File: config.mk
export PLATFORM = asap7
export DESIGN_NAME = regfile_wb_scheduler
export DESIGN_NICKNAME = d
export VERILOG_FILES = /design/src/rtl/regfile_wb_scheduler_pkg.sv /design/src/rtl/regfile_wb_scheduler_rr_arbiter.sv /design/src/rtl/regfile_wb_scheduler.sv
export SDC_FILE = /design/constraint.sdc
export NUM_CORES = 1
export LEC_CHECK = 0
export ABC_AREA = 1
export BUFFER_PORTS_ARGS = -buffer_cell BUFx2_ASAP7_75t_R
export CORE_UTILIZATION = 44
export CORNER = BC
export CTS_CLUSTER_SIZE = 14
export DETAILED_ROUTE_END_ITERATION = 12
export PLACE_DENSITY = 0.72
export SETUP_SLACK_MARGIN = 2.0
export SLEW_MARGIN = 20
export SYNTH_ARGS = -nofsm -noshare
export SYNTH_HDL_FRONTEND = slang
export SYNTH_SLANG_ARGS = --single-unit
File: constraint.sdc
# times in ps, capacitances in fF
create_clock -name clk -period 260 [get_ports clk]
set_input_delay 26 -clock clk [delete_from_list [all_inputs] [get_ports clk]]
set_output_delay 26 -clock clk [all_outputs]
set_load 5 [all_outputs]
File: src/rtl/regfile_wb_scheduler_pkg.sv
// Shared widths and the writeback payload type for the register-file writeback scheduler.
//   REGISTER_WIDTH : architectural register width
//   REGISTER_DEPTH : architectural register count (x0 hardwired to zero)
//   REG_ADDR_WIDTH : register address width
//   wb_req_t       : one writeback payload (destination + data)
package regfile_wb_scheduler_pkg;

  localparam int unsigned REGISTER_WIDTH = 32;
  localparam int unsigned REGISTER_DEPTH = 32;
  localparam int unsigned REG_ADDR_WIDTH = $clog2(REGISTER_DEPTH);

  typedef struct packed {
    logic [REG_ADDR_WIDTH-1:0] addr;
    logic [REGISTER_WIDTH-1:0] data;
  } wb_req_t;

endpackage

File: src/rtl/regfile_wb_scheduler_rr_arbiter.sv
// Round-robin arbiter. The grant goes to the first requester at or after the
// pointer (modulo N). When advance is high and a grant exists, the pointer moves
// to the position just after the granted requester; otherwise it holds.
//   clk, rst_n : clock, async active-low reset (pointer -> 0)
//   req        : request vector
//   advance    : the current grant was consumed this cycle
//   grant      : one-hot or zero grant vector (combinational)
module rr_arbiter #(
  parameter int unsigned N = 3,
  localparam int unsigned PTR_W = (N > 1) ? $clog2(N) : 1
) (
  input  logic         clk,
  input  logic         rst_n,
  input  logic [N-1:0] req,
  input  logic         advance,
  output logic [N-1:0] grant
);

  logic [PTR_W-1:0] ptr_q;
  logic [PTR_W-1:0] ptr_d;
  logic [PTR_W-1:0] gidx;
  logic             found;
  int unsigned      idx;

  // Scan starting at the pointer and take the first requester found.
  always_comb begin
    grant = '0;
    gidx  = ptr_q;
    found = 1'b0;
    idx   = 0;
    for (int unsigned off = 0; off < N; off++) begin
      idx = (32'(ptr_q) + off) % N;
      if (!found && req[PTR_W'(idx)]) begin
        found                = 1'b1;
        grant[PTR_W'(idx)]   = 1'b1;
        gidx                 = PTR_W'(idx);
      end
    end
  end

  always_comb begin
    ptr_d = ptr_q;
    if (advance && found) begin
      ptr_d = PTR_W'((32'(gidx) + 1) % N);
    end
  end

  always_ff @(posedge clk or negedge rst_n) begin
    if (!rst_n) begin
      ptr_q <= '0;
    end else begin
      ptr_q <= ptr_d;
    end
  end

endmodule

File: src/rtl/regfile_wb_scheduler.sv
// Register-file writeback scheduler. Shares the single register-file write port
// between NUM_SRC producers with round-robin arbitration and a registered write
// drive, and keeps a per-register pending-write scoreboard for decode hazards.
//   clk, rst                : clock, async active-low reset
//   src_valid/addr/data     : producer requests; src_ready = combinational accept
//   issue_valid/rd/ready    : decode issue of a register-writing instruction (WAW stall)
//   flush                   : clear scoreboard (in-flight write still goes out)
//   rs1/rs2_addr, _busy     : decode source lookups against the scoreboard
//   wr_en/addr/data         : registered register-file write port
// Width parameters must match the package values, since wb_req_t is sized by them.
module regfile_wb_scheduler
  import regfile_wb_scheduler_pkg::*;
#(
  parameter int unsigned NUM_SRC        = 3,
  parameter int unsigned REGISTER_WIDTH = regfile_wb_scheduler_pkg::REGISTER_WIDTH,
  parameter int unsigned REGISTER_DEPTH = regfile_wb_scheduler_pkg::REGISTER_DEPTH,
  localparam int unsigned ADDR_W        = $clog2(REGISTER_DEPTH)
) (
  input  logic                                   clk,
  input  logic                                   rst,
  input  logic [NUM_SRC-1:0]                     src_valid,
  output logic [NUM_SRC-1:0]                     src_ready,
  input  logic [NUM_SRC-1:0][ADDR_W-1:0]         src_addr,
  input  logic [NUM_SRC-1:0][REGISTER_WIDTH-1:0] src_data,
  input  logic                                   issue_valid,
  input  logic [ADDR_W-1:0]                      issue_rd,
  output logic                                   issue_ready,
  input  logic                                   flush,
  input  logic [ADDR_W-1:0]                      rs1_addr,
  output logic                                   rs1_busy,
  input  logic [ADDR_W-1:0]                      rs2_addr,
  output logic                                   rs2_busy,
  output logic                                   wr_en,
  output logic [ADDR_W-1:0]                      wr_addr,
  output logic [REGISTER_WIDTH-1:0]              wr_data
);

  logic [NUM_SRC-1:0]        grant;
  logic                      accept;
  wb_req_t                   sel;
  logic                      wr_en_q;
  logic                      wr_en_d;
  wb_req_t                   wr_req_q;
  wb_req_t                   wr_req_d;
  logic [REGISTER_DEPTH-1:0] pending_q;
  logic [REGISTER_DEPTH-1:0] pending_d;
  logic                      issue_fire;

  rr_arbiter #(.N(NUM_SRC)) u_arb (
    .clk     (clk),
    .rst_n   (rst),
    .req     (src_valid),
    .advance (accept),
    .grant   (grant)
  );

  // Ready is forced low while reset is asserted so nothing is consumed then.
  assign src_ready = grant & {NUM_SRC{rst}};
  assign accept    = |src_ready;

  // Select the granted producer's payload.
  always_comb begin
    sel = '0;
    for (int i = 0; i < NUM_SRC; i++) begin
      if (grant[i]) begin
        sel.addr = src_addr[i];
        sel.data = src_data[i];
      end
    end
  end

  // Writes to x0 are drained from the producer but never reach the register file.
  always_comb begin
    wr_en_d  = accept && (sel.addr != '0);
    wr_req_d = accept ? sel : wr_req_q;
  end

  assign issue_ready = !pending_q[issue_rd] || (issue_rd == '0);
  assign issue_fire  = issue_valid && issue_ready && (issue_rd != '0);
  assign rs1_busy    = pending_q[rs1_addr] && (rs1_addr != '0);
  assign rs2_busy    = pending_q[rs2_addr] && (rs2_addr != '0);

  // Scoreboard update: flush or commit clears, a new issue sets and wins.
  always_comb begin
    pending_d = pending_q;
    if (flush) begin
      pending_d = '0;
    end else if (wr_en_q) begin
      pending_d[wr_req_q.addr] = 1'b0;
    end
    if (issue_fire) begin
      pending_d[issue_rd] = 1'b1;
    end
    pending_d[0] = 1'b0;
  end

  always_ff @(posedge clk or negedge rst) begin
    if (!rst) begin
      wr_en_q   <= 1'b0;
      wr_req_q  <= '0;
      pending_q <= '0;
    end else begin
      wr_en_q   <= wr_en_d;
      wr_req_q  <= wr_req_d;
      pending_q <= pending_d;
    end
  end

  assign wr_en   = wr_en_q;
  assign wr_addr = wr_req_q.addr;
  assign wr_data = wr_req_q.data;

endmodule
==> results of run 1 <==
## critical path, delay by kind of cell, from the launching register on
family / cells / cell delay (ps)
xor gates and xnor gates: 1 / 34
and+or+nand+nor: 7 / 91
DFF: 1 / 54
buffers and inverters: 3 / 45
AOI/OAI and AO/OA: 2 / 22
## state kept, by name, indices dropped and copies added, names as in the netlist
| signal | cells |
|---|---|
| pending_q | 31 |
| u_arb.ptr_q | 2 |
| wr_addr | 5 |
| wr_data | 32 |
| wr_en | 1 |
## path summary, 6_finish.rpt
kind / startpoint / to
min: src_data[17] / wr_data[17]$_DFFE_PN0P_
min reg2reg: wr_data[3]$_DFFE_PN0P_ / wr_data[3]$_DFFE_PN0P_
max in group asynchronous: rst / pending_q[12]$_DFF_PN0_
min in group asynchronous: rst / pending_q[22]$_DFF_PN0_
max reg2reg: u_arb.ptr_q[0]$_DFFE_PN0P_ / wr_data[24]$_DFFE_PN0P_
max: u_arb.ptr_q[0]$_DFFE_PN0P_ / wr_data[24]$_DFFE_PN0P_
## cell families after synthesis
kind of cell / Yosys count
AO/OA/AOI/OAI: 295
XOR/XNOR: 1
buffers and inverters: 179
flip-flops: 71
other: 1
AND/OR/NAND/NOR: 212
## power groups by stage
stage	logic [mW]	registers, mW	clock network (mW)
2_1_floorplan	1.44	0.569	0
3_3_place_gp	1.71	0.600	0
3_5_place_dp	1.72	0.600	0
4_1_cts	1.86	0.589	0.313
5_1_grt	2.02	0.595	0.328
6_report	1.94	0.589	0.311
## stage by stage
stage | util | cell area, sq um
2_1_floorplan | - | 90.16
3_3_place_gp | 0.5492 | 105.8
3_5_place_dp | 0.5492 | 105.8
4_1_cts | 0.5801 | 111.7
5_1_grt | 0.5880 | 113.2
6_report | 0.5880 | 113.2
## layout make-up
| cell class | count | area share |
|---|---|---|
| multi-input cells | 509 | 0.4519 |
| tie cells | 71 | 0.02742 |
| inverters | 134 | 0.05279 |
| clock buffers | 13 | 0.01481 |
| flip-flops and latches | 71 | 0.2377 |
| repair buffers | 264 | 0.1878 |
| clock inverters | 2 | 0.001287 |
| well taps | 102 | 0.02626 |
## cells in the mapped netlist, types with 4 or more instances
master / n
NAND3x1: 7
AND3x1: 29
NAND2x1: 64
OA21x2: 47
OAI21x1: 123
AND2x2: 13
INVx1: 133
OR3x1: 5
BUFx3: 9
DFFASRHQNx1: 71
OR2x2: 27
AO21x1: 113
AND4x1: 4
AO22x1: 5
NOR2x1: 51
BUFx2: 33
## metal layers
layer / up-vias / wire, microns / track usage
M1: 3012 / - / -
M2: 4154 / 787 / 0.2317
M3: 529 / 1078 / 0.2058
M4: 93 / 280 / 0.04506
M5: 0 / 96 / 0.03657
M6: 0 / 0 / 0
M7: - / 0 / 0
## what timing repair did
item                       CTS  global route
hold buffers                31             1
hold endpoints to repair    31             1
gates cloned                 5             0
setup endpoints to repair   35            44
resized for setup           15            13
pin swaps                   10             9
setup buffers                8            11
==> impl_metrics.yaml, run 1 <==
run_status:
  status: "complete, but fails checks"
  violations: "negative setup slack"
clock_network:
  cts-root-buf: "BUFx4"
  cts_sinks: 71
  h-tree-depth: 3
  clk_path_buf_depth: 2
  numCtsBuffers: 9
  insertion_delay_ps: 48
  cts_tree: "done"
  path_clk_slew_ps: 18
cells_and_area:
  fillers: 1072
  finalNonFillerCells: 1166
  final_common_cell: "BUFx2"
  multi_input_area_sq_um: 51.18
  final_cell_mix: "209 x BUFx2, 130 x INVx1, 123 x OAI21x1"
  drive_gt1_frac: 0.3628
  antenna_cells: 0
  fin_nets: 1193
  areaGrowthSynthToFinish_pct: 30.60
  seq_area_sq_um: 26.91
logic_synthesis:
  async_flop_share: 1.000
  synth_comb_area_leader: "compound AO/OA/AOI/OAI gates"
  syn_avg_cell_area_sq_um: 0.1142
  synth-main-ff-cell: "DFFASRHQNx1"
  yosysSeqAreaShare: 0.3104
  yosys.area_share.adder: 0
  synth.area.top_cells: "DFFASRHQNx1 31%, OAI21x1 17%, AO21x1 11%"
  synth-seq-cells: 71
  synthXorXnorAreaFrac: 0.001850
  synthDistinctLibCells: 29
  synth_area_sq_um: 86.71
  synth_cells: 759
  synth_compound_area_frac: 0.3524
  yosysTopAreaCellShare: 0.3104
  ys_warn_count: 1
  yosys.area_share.simple: 0.2252
  yosysTopAreaCell: "DFFASRHQNx1"
power_and_ir_drop:
  swShare: 0.4951
  vdd_ir_drop_max_uv: 8226
  leakagePower_nw: 60.81
  p_seq_frac: 0.207
  pwr-share-comb: 0.683
  p_clk_frac: 0.109
  intPower_mw: 1.436
  p_sw_mw: 1.408
  total_power_mw: 2.845
  powerDensity_nw_per_um2: 25120
job:
  drv_cap: 0
sta:
  finalMaxSlewViolations: 0
  rsz0062_at_grt: "true"
  timing.final.crit_period_ps: 264.8
  setup_tns_ps: -43.99
  setup_slack_ps: -4.752
  hold_ws_ps: 3.698
  setup-violations-final: 29
  relSlewSlack: 0.6817
  skew_ps: 3.260
  fin_crit_sh: 1.018
  clock.fmax_mhz: 3777
  worstMarginPinSlew_ps: 101.8
  finalHoldViolations: 0
worst_setup_path:
  worstPathArrival_ps: 298
  r2r_cells: 13
  critical-path-max-stage-delay_ps: 54
  worst-path-max-fanout: 8
  rrSetupSlack_ps: -5
  crit_path_start_kind: "flop"
  worst_ep_required_time_ps: 293
  cp-end-kind: "flop"
  worstSetupPathType: "reg2reg"
  crit_chain: "XOR2x2 > INVx2 > NAND2x1 > NAND2x1 > NAND2x1 > OAI21x1 > NOR2x2 > NOR2x2 > NOR2x2 > NAND2x2 > BUFx6f > BUFx3 > OAI21x1"
  cpMaxStageDelayCell: "DFFASRHQNx1"
drt:
  viasPerCell: 6.679
  drt_pass1_iterations: 3
  drt_iter0_drc: 136
  dr_total_vias: 7788
  drc: 0
  wl_mm: 2.243
  ant_nets: 0
  post_drt_wl_per_cell_microns: 1.924
floorplanning:
  core_sq_um: 192.6
  ioPinCount: 177
  die-area_sq_um: 257.2
  die-width_microns: 16.04
  initial_core_util: 0.4502
  rows: 51
  die_h_microns: 16.04
grt:
  gr-usage-all-layers: 0.1058
  grt_pass1_vias: 7294
  grt_start_max_net_pins: 72
  grt-ovfl-total: 0
  grt_pass1_wl_mm: 3.572
min_path:
  min_path_cells: 4
  hold_class: "in2reg"
placed_design:
  port_buffers: 176
  place.gp.congestion: 0.6030
  pre_cts_ws_ps: -3.522
  dpl.cell_count: 1096
  post-dp-hpwl_mm: 1.680
Note: power is estimated with default switching activity, not from simulation.
==> run 2, diff against run 1 <==
--- a/config.mk
+++ b/config.mk
@@ -7,11 +7,11 @@
 export LEC_CHECK = 0
 export ABC_AREA = 1
 export BUFFER_PORTS_ARGS = -buffer_cell BUFx2_ASAP7_75t_R
-export CORE_UTILIZATION = 44
+export CORE_UTILIZATION = 45
 export CORNER = BC
 export CTS_CLUSTER_SIZE = 14
 export DETAILED_ROUTE_END_ITERATION = 12
-export PLACE_DENSITY = 0.72
+export PLACE_DENSITY = 0.73
 export SETUP_SLACK_MARGIN = 2.0
 export SLEW_MARGIN = 20
 export SYNTH_ARGS = -nofsm -noshare
==> run 2 against run 1 <==
Compared with the run above:
- the flow now finishes without violations
- critical path depth up 2
- clock skew grew 0.47 ps
- combinational power barely moved
- design area fell by 1.2%
- critical endpoint is now u_arb.ptr_q[1]$_DFFE_PN0P_
- largest power group unchanged
==> impl_metrics.yaml, run 2 (same netlist as run 1, synthesis figures left out) <==
run_status:
  status: "completed"
floorplanning:
  core_sq_um: 190.4
  rows: 51
  ioPinCount: 177
  initial_core_util: 0.4555
  die-area_sq_um: 252.2
  die_h_microns: 15.88
  die-width_microns: 15.88
sta:
  skew_ps: 3.727
  finalHoldViolations: 0
  hold_ws_ps: 1.187
  fin_crit_sh: 0.9936
  setup-violations-final: 0
  rsz0062_at_grt: "true"
  worstMarginPinSlew_ps: 128.2
  timing.final.crit_period_ps: 258.3
  relSlewSlack: 0.5993
  setup_slack_ps: 1.653
  finalMaxSlewViolations: 0
  clock.fmax_mhz: 3871
drt:
  drt_pass1_iterations: 4
  dr_total_vias: 7585
  wl_mm: 2.182
  ant_nets: 0
  post_drt_wl_per_cell_microns: 1.897
  viasPerCell: 6.596
  route.m4.wl_microns: 285
  drt_iter0_drc: 91
  wl_m2_microns: 761
  m3_length_mm: 1.038
  drc: 0
worst_setup_path:
  cp-end-kind: "flop"
  worst_ep_required_time_ps: 294
  worstPathArrival_ps: 293
  cpMaxStageDelayCell: "DFFASRHQNx1"
  regToRegStartpoint: "u_arb.ptr_q[0]$_DFFE_PN0P_"
  crit_chain: "BUFx3 > NAND2x1 > NOR2x1 > NOR2x1 > NAND2x1 > NAND2x1 > OAI21x1 > NOR2x2 > NOR2x2 > NOR2x2 > NAND2x2 > BUFx6f > BUFx6f > INVx4 > AO21x1"
  startpoint: "u_arb.ptr_q[0]$_DFFE_PN0P_"
  worstSetupPathType: "reg2reg"
  cp_num_buf_inv: 4
  critical-path-max-stage-delay_ps: 51
  worst-path-max-fanout: 5
  crit_path_start_kind: "flop"
  cp_top_family: "simple AND/OR/NAND/NOR gates"
placed_design:
  post-dp-hpwl_mm: 1.685
  place.gp.congestion: 0.5892
  pre_cts_ws_ps: 1.337
  port_buffers: 176
cells_and_area:
  areaGrowthSynthToFinish_pct: 29.01
  final_common_cell: "BUFx2"
  final_util: 0.5876
  largest_reg_flops: 32
  antenna_cells: 0
  fin_nets: 1176
  final_cell_mix: "197 x BUFx2, 130 x INVx1, 123 x OAI21x1"
  drive_gt1_frac: 0.3492
grt:
  grt_pass1_vias: 6917
  grt-ovfl-total: 0
  gr-usage-all-layers: 0.1035
  grt_start_max_net_pins: 72
  grt_pass1_wl_mm: 3.364
clock_network:
  cts_sinks: 71
  path_clk_slew_ps: 17
  insertion_delay_ps: 47
  cts-root-buf: "BUFx4"
  h-tree-depth: 3
  numCtsBuffers: 9
  cts_tree: "done"
  clk_path_buf_depth: 2
power_and_ir_drop:
  vdd_ir_drop_max_uv: 8560
  powerDensity_nw_per_um2: 25300
  leakagePower_nw: 59.64
min_path:
  hp-start: "src_data[95]"
  hold_class: "in2reg"
job:
  drv_cap: 0
## run 2: cell count changes in the layout (fill, tap and decap cells not counted), moves of 3 or more
cell | previous run | this run
BUFx12f | 1 | 5
BUFx2 | 209 | 197
NAND2x1 | 56 | 60
BUFx8 | 3 | 0
NAND2x2 | 9 | 5
BUFx6f | 18 | 8
BUFx4f | 0 | 3
## run 2: routing by layer
| metal | global-route usage | part of all wire | vias to the layer above |
|---|---|---|---|
| M7 | 0 | 0 | - |
| M2 | 0.2288 | 0.35 | 3980 |
| M1 | - | - | 2979 |
| M6 | 0 | 0 | 0 |
| M4 | 0.04721 | 0.13 | 99 |
| M5 | 0.03159 | 0.044 | 0 |
| M3 | 0.2009 | 0.48 | 527 |
## run 2: final timing paths
check                           slack (ps)  cells after the start                         end
worst max-delay path                     2                     15  u_arb.ptr_q[1]$_DFFE_PN0P_
worst min-delay path                     1                      4     wr_data[31]$_DFFE_PN0P_
worst max register to register           2                     15  u_arb.ptr_q[1]$_DFFE_PN0P_
worst min register to register          38                      1     wr_data[23]$_DFFE_PN0P_
max in group asynchronous              204                      3     wr_data[29]$_DFFE_PN0P_
min in group asynchronous               10                      3      wr_data[6]$_DFFE_PN0P_
## run 2: power breakdown
group / total, mW / internal (mW) / switching, mW
sequential: 0.588 / 0.485 / 0.104
combinational: 1.94 / 0.800 / 1.14
clock: 0.299 / 0.153 / 0.146
total: 2.83 / 1.44 / 1.39
## run 2: area by class of cell
type | count | area [sq um]
clock buffer | 14 | 1.604
clock inverter | 2 | 0.1458
fill | 1051 | 78.50
inverter | 134 | 5.949
multi-input combinational | 509 | 50.94
sequential | 71 | 26.91
tap | 102 | 2.974
tie | 71 | 3.106
timing repair buffer | 247 | 20.22
## run 2: worst min-delay path, stage by stage
cell and delay (ps):
BUFx2 11, OA21x2 11, OAI21x1 8, OAI21x1 5
## run 2: per-stage QoR
stage,cells,cell area [sq um],TNS [ps],power [mW]
floorplan,829,90.16,-767.7,2.006
global placement,1097,105.7,0,2.309
detailed placement,1097,105.7,0,2.324
CTS,1126,108.5,0,2.631
global route,1150,111.9,-100.3,2.933
finish,1150,111.9,0,2.830
## run 2: repair_timing
item                                    CTS  global route
hold buffers                             11             8
setup buffers                             2             9
endpoints found under the hold margin    11            14
endpoints found under the setup margin   17            41
pin swaps                                 1             4
gates cloned                              0             7
gates resized for setup                   1            25
==> run 3, diff against run 2 <==
--- a/config.mk
+++ b/config.mk
@@ -7,11 +7,11 @@
 export LEC_CHECK = 0
 export ABC_AREA = 1
 export BUFFER_PORTS_ARGS = -buffer_cell BUFx2_ASAP7_75t_R
-export CORE_UTILIZATION = 45
+export CORE_MARGIN = 3
+export CORE_UTILIZATION = 30
 export CORNER = BC
 export CTS_CLUSTER_SIZE = 14
 export DETAILED_ROUTE_END_ITERATION = 12
-export PLACE_DENSITY = 0.73
 export SETUP_SLACK_MARGIN = 2.0
 export SLEW_MARGIN = 20
 export SYNTH_ARGS = -nofsm -noshare
==> run 3 against run 2 <==
Compared with the run above:
- the run now ends with negative setup slack unresolved
- non-clock buffer count increased by 34
- flip-flop and latch count unchanged
- count of clock-buffer cells in the layout decreased by 2
- critical path type is now reg2out
==> impl_metrics.yaml, run 3 (same netlist as run 1, synthesis figures left out) <==
sta:
  hold_ws_ps: 2.574
  finalMaxSlewViolations: 0
  setup_slack_ps: -12.65
  worstMarginPinSlew_ps: 102.0
  setup-violations-final: 20
  rsz0062_at_grt: "true"
  finalHoldViolations: 0
  setup_tns_ps: -60.34
  relSlewSlack: 0.6811
  timing.final.crit_period_ps: 272.7
  fin_crit_sh: 1.049
  skew_ps: 3.638
  clock.fmax_mhz: 3668
drt:
  drt_pass1_iterations: 2
  viasPerCell: 6.318
  drt_iter0_drc: 114
  ant_nets: 0
  drc: 0
  dr_total_vias: 7613
  post_drt_wl_per_cell_microns: 2.256
  wl_mm: 2.719
placed_design:
  place.gp.congestion: 0.5382
  pre_cts_ws_ps: -5.896
  placed_cell_area_sq_um: 107.3
  dpl.cell_count: 1129
  post-dp-hpwl_mm: 2.171
  port_buffers: 176
job:
  drv_cap: 0
grt:
  grt_pass1_vias: 7178
  gr-usage-all-layers: 0.06108
  grt-ovfl-total: 0
  grt_pass1_wl_mm: 4.111
  grt_start_max_net_pins: 72
clock_network:
  clk_path_buf_depth: 2
  cts_sinks: 71
  path_clk_slew_ps: 19
  numCtsBuffers: 9
  h-tree-depth: 3
  cts_tree: "done"
  cts-root-buf: "BUFx4"
  insertion_delay_ps: 48
floorplanning:
  ioPinCount: 177
  die-area_sq_um: 529.0
  die_h_microns: 23
  rows: 62
  initial_core_util: 0.3055
  die-width_microns: 23
  core_sq_um: 283.8
cells_and_area:
  final_util: 0.4097
  final_common_cell: "BUFx2"
  drive_gt1_frac: 0.3710
  largest_reg_flops: 32
  areaGrowthSynthToFinish_pct: 34.14
  fin_nets: 1209
  stdcell_area_sq_um: 116.3
  final_cell_mix: "207 x BUFx2, 124 x INVx1, 123 x OAI21x1"
  finalNonFillerCells: 1205
  antenna_cells: 0
power_and_ir_drop:
  leakagePower_nw: 63.37
  total_power_mw: 2.983
  vdd_ir_drop_max_uv: 7607
  powerDensity_nw_per_um2: 25650
run_status:
  violations: "negative setup slack"
  status: "complete, but fails checks"
worst_setup_path:
  cp-end-kind: "output pin"
  worst_ep_required_time_ps: 234
  critical-path-max-stage-delay_ps: 56
  crit_chain: "XOR2x2 > INVx2 > NAND2x1 > NAND2x1 > NAND2x1 > BUFx3 > OAI21x1 > OAI21x1 > BUFx3 > INVx2 > BUFx6f"
  worstPathArrival_ps: 247
  worstSetupPathType: "reg2out"
  cpMaxStageDelayCell: "DFFASRHQNx1"
  crit_path_start_kind: "flop"
  worst-path-max-fanout: 4
  worst_path_most_repeated_cell: "NAND2x1"
min_path:
  hold_class: "in2reg"
## run 3: cell count changes in the layout (fill, tap and decap cells not counted), sizes merged
cell	before	now
INV	136	138
NAND2	65	64
BUF	261	293
## run 3: per-layer routing
| layer | up-vias | share of wire | wire length, microns | global-route usage |
|---|---|---|---|---|
| M1 | 3045 | - | - | - |
| M2 | 4054 | 0.35 | 944 | 0.1236 |
| M3 | 432 | 0.42 | 1145 | 0.1042 |
| M4 | 80 | 0.19 | 506 | 0.05527 |
| M5 | 2 | 0.045 | 123 | 0.02002 |
| M6 | 0 | 0 | 0 | 0 |
| M7 | - | 0 | 0 | 0 |
## run 3: critical path: cells and delay by family, from the launching register on
kind / cells / cell delay, ps
buffers and inverters: 5 / 55
DFF: 1 / 56
xor gates and xnor gates: 1 / 35
AOI/OAI and AO/OA: 2 / 21
and+or+nand+nor: 3 / 29
## run 3: layout make-up
class                   instances  area [sq um]
flip-flops and latches         71         26.91
well taps                     124         3.616
clock inverters                 4        0.3353
clock buffers                  12         1.400
multi-input cells             508         50.49
fillers                      1512         167.5
inverters                     134         6.007
tie cells                      71         3.106
repair buffers                281         24.44
## run 3: worst paths after layout
check                                           start                      end  slack (ps)  cells after the start
hold / removal                           src_data[26]  wr_data[26]$_DFFE_PN0P_           3                      4
setup / recovery           u_arb.ptr_q[0]$_DFFE_PN0P_             src_ready[2]         -13                     11
setup reg to reg           u_arb.ptr_q[0]$_DFFE_PN0P_  wr_data[15]$_DFFE_PN0P_          -4                     12
hold reg to reg               wr_data[20]$_DFFE_PN0P_  wr_data[20]$_DFFE_PN0P_          38                      1
min in group asynchronous                         rst  wr_data[23]$_DFFE_PN0P_          10                      3
max in group asynchronous                         rst  pending_q[19]$_DFF_PN0_         215                      3
## run 3: what timing repair did
| action | in CTS | in global routing |
|---|---|---|
| resized for setup | 28 | 23 |
| cloned | 4 | 2 |
| pin swaps | 9 | 10 |
| hold endpoints to repair | 32 | 5 |
| setup buffers | 10 | 11 |
| hold buffers | 32 | 1 |
| endpoints found under the setup margin | 40 | 44 |
## run 3: power breakdown
| group | internal, mW | total [mW] | switching, mW |
|---|---|---|---|
| logic | 0.932 | 2.10 | 1.16 |
| registers | 0.484 | 0.591 | 0.107 |
| clock network | 0.140 | 0.296 | 0.157 |
